--- src/rtl/mr_control_unit.sv ---
// Máquina Rudimentaria control unit: fetch/decode/execute FSM that decodes the
// instruction register and drives all datapath strobes combinationally from state.
module mr_control_unit #(
    parameter int DW = 16,
    parameter int AW = 3
) (
    input  logic          clk,
    input  logic          rst,
    input  logic [DW-1:0] ir,
    input  logic          z,
    input  logic          n,
    output logic          ld_ir,
    output logic          ld_pc,
    output logic          sel_pc,
    output logic          sel_addr,
    output logic          mem_we,
    output logic          ld_ra,
    output logic          regb_ld,
    output logic [AW-1:0] regb_addr_R,
    output logic [AW-1:0] regb_addr_W,
    output logic          sel_regb_in,
    output logic          sel_b,
    output logic [2:0]    alu_op,
    output logic          ld_flags,
    output logic          done
);

    typedef enum logic [2:0] {
        S_FETCH  = 3'd0,
        S_DECODE = 3'd1,
        S_LOAD   = 3'd2,
        S_STORE  = 3'd3,
        S_ALU    = 3'd4
    } state_t;

    state_t r_state;
    state_t w_next;
    logic   w_taken;
    logic   w_rsv_op;
    logic   w_rd_nz;

    always_ff @(posedge clk) begin
        if (rst) r_state <= S_FETCH;
        else     r_state <= w_next;
    end

    // Condition codes 100 is reserved and never taken.
    always_comb begin
        w_taken = 1'b0;
        case (ir[13:11])
            3'b000:  w_taken = 1'b1;
            3'b001:  w_taken = z;
            3'b010:  w_taken = n;
            3'b011:  w_taken = n | z;
            3'b101:  w_taken = ~z;
            3'b110:  w_taken = ~n;
            3'b111:  w_taken = ~(n | z);
            default: w_taken = 1'b0;
        endcase
    end

    assign w_rsv_op = (ir[2:1] == 2'b01);
    assign w_rd_nz  = (ir[13:11] != 3'b000);

    always_comb begin
        w_next      = S_FETCH;
        ld_ir       = 1'b0;
        ld_pc       = 1'b0;
        sel_pc      = 1'b0;
        sel_addr    = 1'b0;
        mem_we      = 1'b0;
        ld_ra       = 1'b0;
        regb_ld     = 1'b0;
        regb_addr_R = '0;
        regb_addr_W = '0;
        sel_regb_in = 1'b0;
        sel_b       = 1'b0;
        alu_op      = 3'b000;
        ld_flags    = 1'b0;
        done        = 1'b0;
        // Reset blanks every strobe so an aborted instruction cannot write state.
        if (!rst) begin
            case (r_state)
                S_FETCH: begin
                    ld_ir  = 1'b1;
                    ld_pc  = 1'b1;
                    w_next = S_DECODE;
                end
                S_DECODE: begin
                    regb_addr_R = ir[10:8];
                    ld_ra       = 1'b1;
                    case (ir[15:14])
                        2'b00:   w_next = S_LOAD;
                        2'b01:   w_next = S_STORE;
                        2'b11:   w_next = S_ALU;
                        default: begin
                            ld_pc  = w_taken;
                            sel_pc = w_taken;
                            done   = 1'b1;
                            w_next = S_FETCH;
                        end
                    endcase
                end
                S_LOAD: begin
                    sel_addr    = 1'b1;
                    regb_addr_W = ir[13:11];
                    regb_ld     = w_rd_nz;
                    ld_flags    = 1'b1;
                    done        = 1'b1;
                end
                S_STORE: begin
                    sel_addr    = 1'b1;
                    regb_addr_R = ir[13:11];
                    mem_we      = 1'b1;
                    done        = 1'b1;
                end
                S_ALU: begin
                    regb_addr_R = ir[7:5];
                    sel_b       = ~ir[2];
                    alu_op      = ir[2:0];
                    sel_regb_in = 1'b1;
                    regb_addr_W = ir[13:11];
                    regb_ld     = w_rd_nz & ~w_rsv_op;
                    ld_flags    = ~w_rsv_op;
                    done        = 1'b1;
                end
                default: w_next = S_FETCH;
            endcase
        end
    end

endmodule

--- config.mk ---
export PLATFORM = ihp-sg13g2
export DESIGN_NAME = mr_control_unit
export DESIGN_NICKNAME = d
export VERILOG_FILES = /design/src/rtl/mr_control_unit.sv
export SDC_FILE = /design/constraint.sdc
export NUM_CORES = 1
export LEC_CHECK = 0
export BUFFER_PORTS_ARGS = -buffer_cell sg13g2_buf_2
export CAP_MARGIN = 0
export CORE_AREA = 24 24 87 90
export DETAILED_ROUTE_END_ITERATION = 6
export DIE_AREA = 0 0 111 114
export SYNTH_ARGS = -nofsm -noshare
export SYNTH_HDL_FRONTEND = slang
export SYNTH_SLANG_ARGS = --single-unit
--- constraint.sdc ---
create_clock -name clk -period 1.3 [get_ports clk]
set_clock_uncertainty 0.05 [all_clocks]
set_input_delay 0.195 -clock clk [delete_from_list [all_inputs] [get_ports clk]]
set_output_delay 0.195 -clock clk [all_outputs]
set_load 0.02 [all_outputs]
==> qor.csv, run 1 <==
metric,value,unit
multi-input logic area,415.5,um^2
Rel. slew slack,94.49,%
full die area,12650,um^2
clk sink count,3,
# nets final,116,
ANT cells,0,
"commonest cells after routing, fill and taps aside","buf_2 (41), nand2_1 (8), and2_1 (7)",
RSZ-0062 raised after global routing,false,
starting density of the core,15.27,%
share of layout cells above drive strength 1,47.37,%
Top Family by Delay on Critical Path,simple AND/OR/NAND/NOR gates,
"flops & latches, synth",3,
Post-DP Area,952.6,um^2
"Reg clk slew, reported paths",30,ps
Final Hold Slack,146.1,ps
setup TNS,0,ps
YS warnings,1,
routability congestion estimate,0.5279,
synth top area cells,"dfrbpq_1 (25%), and2_1 (11%), nand2_1 (10%)",
Hold Crit Class,in2reg,
Buffers on Ports,37,
number of fill cells in the layout,287,
routed via count,444,
CTS tree,done,
CP Class,reg2out,
Pre-Repair DR Iteration Count,4,
TritonCTS buffer count,3,
Lkg Pwr,178.1,nW
CTS Buffer Depth,2,
root buffer cell,buf_2,
Die X,111,um
final hold violations,0,
share of the synthesized area in the top cell type,25.32,%
Clock Latency Late Sink,130,ps
core area,3803,um^2
Post-Route WL,2.276,mm
cell area after synthesis,580.6,um^2
CTS Hold Bufs,0,
CP Buf/Inv Count,2,
Reg area,147.0,um^2
highest-delay cell along the critical path,dfrbpq_1,
CP Data Arrival Time,950,ps
global-route wire length before repair,3.168,mm
nature of the critical path endpoint,output port,
Peak VDD IR,2.246,mV
post-route ant nets,0,
n_taps,0,
Max Clk Rate,0.8367,GHz
grt total ovfl,0,
PD cells,308.1,nW/um^2
Worst Path Required,1050,ps
post-route cell area,992.5,um^2
Largest Register,r_state,
highest cell delay on the worst timing path,210,ps
fin crit share,91.93,%
max FFs per register,3,
Max Cap Viol,0,
outcome,completed,
count of cell types in the netlist,19,
largest net degree at the start of global routing,8,
cell row count,16,
Top Ports,40,
crit-path cells,inv_4 -> nor4_2 -> nand3b_1 -> o21ai_1 -> buf_2,
Top Registers,r_state x3,
crit path max fanout,3,
Post-Synthesis Cells,49,
setup violators final,0,
H-tree depth,1,
DP HPWL,2.078,mm
"commonest non-fill, non-tap cell in the layout",buf_2,
Die Y,114,um
Area Overhead vs Synth,70.94,%
synthesized area per cell,11.85,um^2
initial antenna violation count,0,
GRT Util Overall,2.440,%
max-fanout violation count,0,
post-CTS setup buffers,0,
fin. max-slew vios,0,
wire per inst,23.96,um
vias in the first global route,488,
cell taking the most area after synthesis,dfrbpq_1,
DRT iter0 DRCs,11,
Slew @ Worst Pin,138.2,ps
Tmin final,1195,ps
DRC viols,0,
crit start category,flip-flop,
Via density,4.674,
post-synthesis sequential area ratio,25.32,%
synth_stat cells:
| cell | count |
|---|---|
| inv_1 | 1 |
| tiehi | 1 |
| dfrbpq_1 | 3 |
| or2_2 | 1 |
| nand3b_1 | 1 |
| nor3_1 | 2 |
| nand2_1 | 8 |
| o21ai_1 | 4 |
| xnor2_1 | 1 |
| or3_1 | 1 |
| and3_1 | 2 |
| nor2_1 | 4 |
| nor2b_1 | 4 |
| inv_4 | 1 |
| nand2b_1 | 2 |
| and2_1 | 7 |
| nor4_2 | 1 |
| a21oi_1 | 1 |
| a22oi_1 | 4 |
final cells by class:
class	count	area share, %
Multi-Input combinational cell	43	41.86
Timing Repair Buffer	40	36.20
Sequential cell	3	14.81
Clock buffer	3	2.742
Tie cell	3	2.194
Inverter	2	1.645
Clock inverter	1	0.5484
per-layer routing:
metal	up-vias	routed length (um)	GRT usage, %	part of all wire (%)
Metal5	-	0	0	0
Metal4	0	8	0	0.35
Metal3	2	987	3.637	43
Metal2	185	1280	6.518	56
Metal1	257	-	-	-
path summary, 6_finish.rpt:
check,startpoint,endpoint,slack [ps],cells past startpoint
hold / removal,ir[15],r_state[1],150,2
setup reg to reg,r_state[0],r_state[0],420,5
hold reg to reg,r_state[2],r_state[0],400,2
setup / recovery,r_state[0],ld_pc,100,5
cells by family (layout without fill, tap and decap cells):
family | count (synthesis) | after routing | share of synthesized area, %
AND/OR/NAND/NOR | 33 | 33 | 52.83
AO/OA/AOI/OAI | 9 | 9 | 15.29
flip-flops | 3 | 3 | 25.32
buffers and inverters | 2 | 46 | 2.813
other | 1 | 3 | 1.250
XOR/XNOR | 1 | 1 | 2.501
stage by stage:
step	worst slack, ps	instances	power (W)	util (%)
after global placement	198.6	91	0.0002305	25.05
after global routing	10.56	95	0.0003221	26.10
after floorplan	39.17	51	0.0001844	-
after detailed placement	188.0	91	0.0002321	25.05
after CTS	77.40	95	0.0003085	25.91
final	104.9	95	0.0003058	26.10
power breakdown:
part	internal, W	switching, W
Clock	0.0000472	0.0000277
Combinational	0.0000444	0.0000491
Sequential	0.000133	0.00000456
timing repair:
item                                   in CTS  in global routing
setup endpoints to repair                   0                  3
resized for setup                           0                  2
endpoints found under the hold margin       0                  0
Power figures use the tool's default switching activity.
==> run 2, diff against run 1 <==
Settings changed: CELL_PAD_IN_SITES_DETAIL_PLACEMENT set to 0, CELL_PAD_IN_SITES_GLOBAL_PLACEMENT set to 2, PLACE_DENSITY_LB_ADDON set to 0.1, RECOVER_POWER set to 100.
==> qor.csv, run 2 (synthesis gave the netlist of run 1 again) <==
metric,value,unit
share of layout cells above drive strength 1,47.96,%
Die Y,114,um
Tmin final,1193,ps
Top Registers,r_state x3,
Sw Share,27.93,%
# nets final,119,
crit path from,r_state[0],
Combinational Power Share,30.7,%
crit path max fanout,3,
hold_sp,ir[15],
fin. max-slew vios,0,
n_taps,0,
max FFs per register,3,
Post-Route WL,2.492,mm
fin crit share,91.74,%
full die area,12650,um^2
sw power,0.00008781,W
CTS tree,done,
RSZ-0062 raised after global routing,false,
routed via count,459,
Reg area,148.8,um^2
final hold violations,0,
initial antenna violation count,0,
multi-input logic area,422.8,um^2
Largest Register,r_state,
cell row count,16,
global-route wire length before repair,3.463,mm
Clock Latency Late Sink,140,ps
Peak VDD IR,1.757,mV
crit start category,flip-flop,
number of fill cells in the layout,285,
DRC viols,0,
Pre-Repair DR Iteration Count,2,
post-route cell area,1022,um^2
GRT Util Overall,2.687,%
Hold Crit Class,in2reg,
Slew @ Worst Pin,135.4,ps
worst-case reg-to-reg path depth,5,
CP Class,reg2out,
clk sink count,3,
Rel. slew slack,94.60,%
DP HPWL,2.184,mm
CP Data Arrival Time,950,ps
Post-DP Area,952.6,um^2
post-route ant nets,0,
grt total ovfl,0,
Top Ports,40,
"Reg clk slew, reported paths",30,ps
Hold EP,r_state[1],
setup violators final,0,
root buffer cell,buf_2,
worst reg2reg startpoint,r_state[0],
Buffers on Ports,37,
routability congestion estimate,0.5424,
wire per inst,25.43,um
r2r setup slk,440,ps
Reg power frac,44.0,%
Via density,4.684,
DRT iter0 DRCs,13,
H-tree depth,1,
Max Clk Rate,0.8385,GHz
"commonest non-fill, non-tap cell in the layout",buf_2,
Die X,111,um
Clock power frac,25.3,%
starting density of the core,15.27,%
Internal,0.0002264,W
"commonest cells after routing, fill and taps aside","buf_2 (40), nand2_1 (8), and2_1 (7)",
hold depth,2,
R2R Path End,r_state[0],
Max Cap Viol,0,
Worst Path Required,1050,ps
outcome,completed,
Lkg Pwr,175.0,nW
largest net degree at the start of global routing,8,
CTS Hold Bufs,0,
core area,3803,um^2
vias in the first global route,503,
nature of the critical path endpoint,output port,
PD cells,307.8,nW/um^2
setup TNS,0,ps
Area Overhead vs Synth,75.94,%
TritonCTS buffer count,3,
CTS Buffer Depth,2,
Final Hold Slack,147.6,ps
ANT cells,0,
max-fanout violation count,0,
## run 2: cell types whose count changed in the layout (fill, tap and decap cells not counted)
cell | previous run | this run
buf_1 | 2 | 6
buf_2 | 41 | 40
dfrbpq_1 | 3 | 2
dfrbpq_2 | 0 | 1
nor2_1 | 4 | 3
nor2_2 | 0 | 1
nor2b_1 | 4 | 3
nor2b_2 | 0 | 1
## run 2: critical path, stage by stage, from the launching register on
cell and delay [ps]:
dfrbpq_2 210, inv_4 30, nor4_2 160, nand3b_1 150, buf_1 100, nor2_1 60
buf_2 110
## run 2: how the worst max path moves through the flow
| stage | to | slack (ps) | cells after the start |
|---|---|---|---|
| final | sel_pc | 110 | 6 |
| after global routing | regb_ld | 2 | 5 |
| after CTS | regb_addr_R[2] | 30 | 6 |
| after detailed placement | regb_addr_R[2] | 140 | 7 |
| after global placement | regb_addr_R[2] | 160 | 7 |
| after floorplan | ld_pc | 40 | 4 |
## run 2: repair_timing
| action | CTS | global route |
|---|---|---|
| resized for setup | 0 | 6 |
| setup endpoints to repair | 0 | 7 |
| setup buffers | 0 | 3 |
## run 2: through the flow
step / total power (W) / setup slack [ps] / instances / util (%)
finish: 0.0003144 / 107.4 / 98 / 26.86
global route: 0.0003364 / 2.181 / 98 / 26.86
CTS: 0.0003151 / 31.19 / 95 / 25.91
detailed placement: 0.0002338 / 138.1 / 91 / 25.05
global placement: 0.0002337 / 156.9 / 91 / 25.05
floorplan: 0.0001844 / 39.17 / 51 / -
## run 2: routing by layer
metal / track usage, % / vias up / routed length (um)
Metal1: - / 262 / -
Metal2: 6.556 / 197 / 1255
Metal3: 4.461 / 0 / 1236
Metal4: 0 / 0 / 0
Metal5: 0 / - / 0
## run 2: cell type report
cell class                      count  area share [%]
Tie cell                            3           2.131
Clock buffer                        3           2.664
Inverter                            2           1.599
Timing Repair Buffer               43           37.12
Clock inverter                      1          0.5329
Multi-Input combinational cell     43           41.39
Sequential cell                     3           14.56
## run 2: power groups by stage
stage	sequential (W)	clock [W]	combinational, W
3_3_place_gp	0.000139	0	0.0000951
2_1_floorplan	0.000137	0	0.0000470
6_report	0.000139	0.0000794	0.0000965
4_1_cts	0.000137	0.0000824	0.0000954
5_1_grt	0.000139	0.0000907	0.000107
3_5_place_dp	0.000139	0	0.0000950
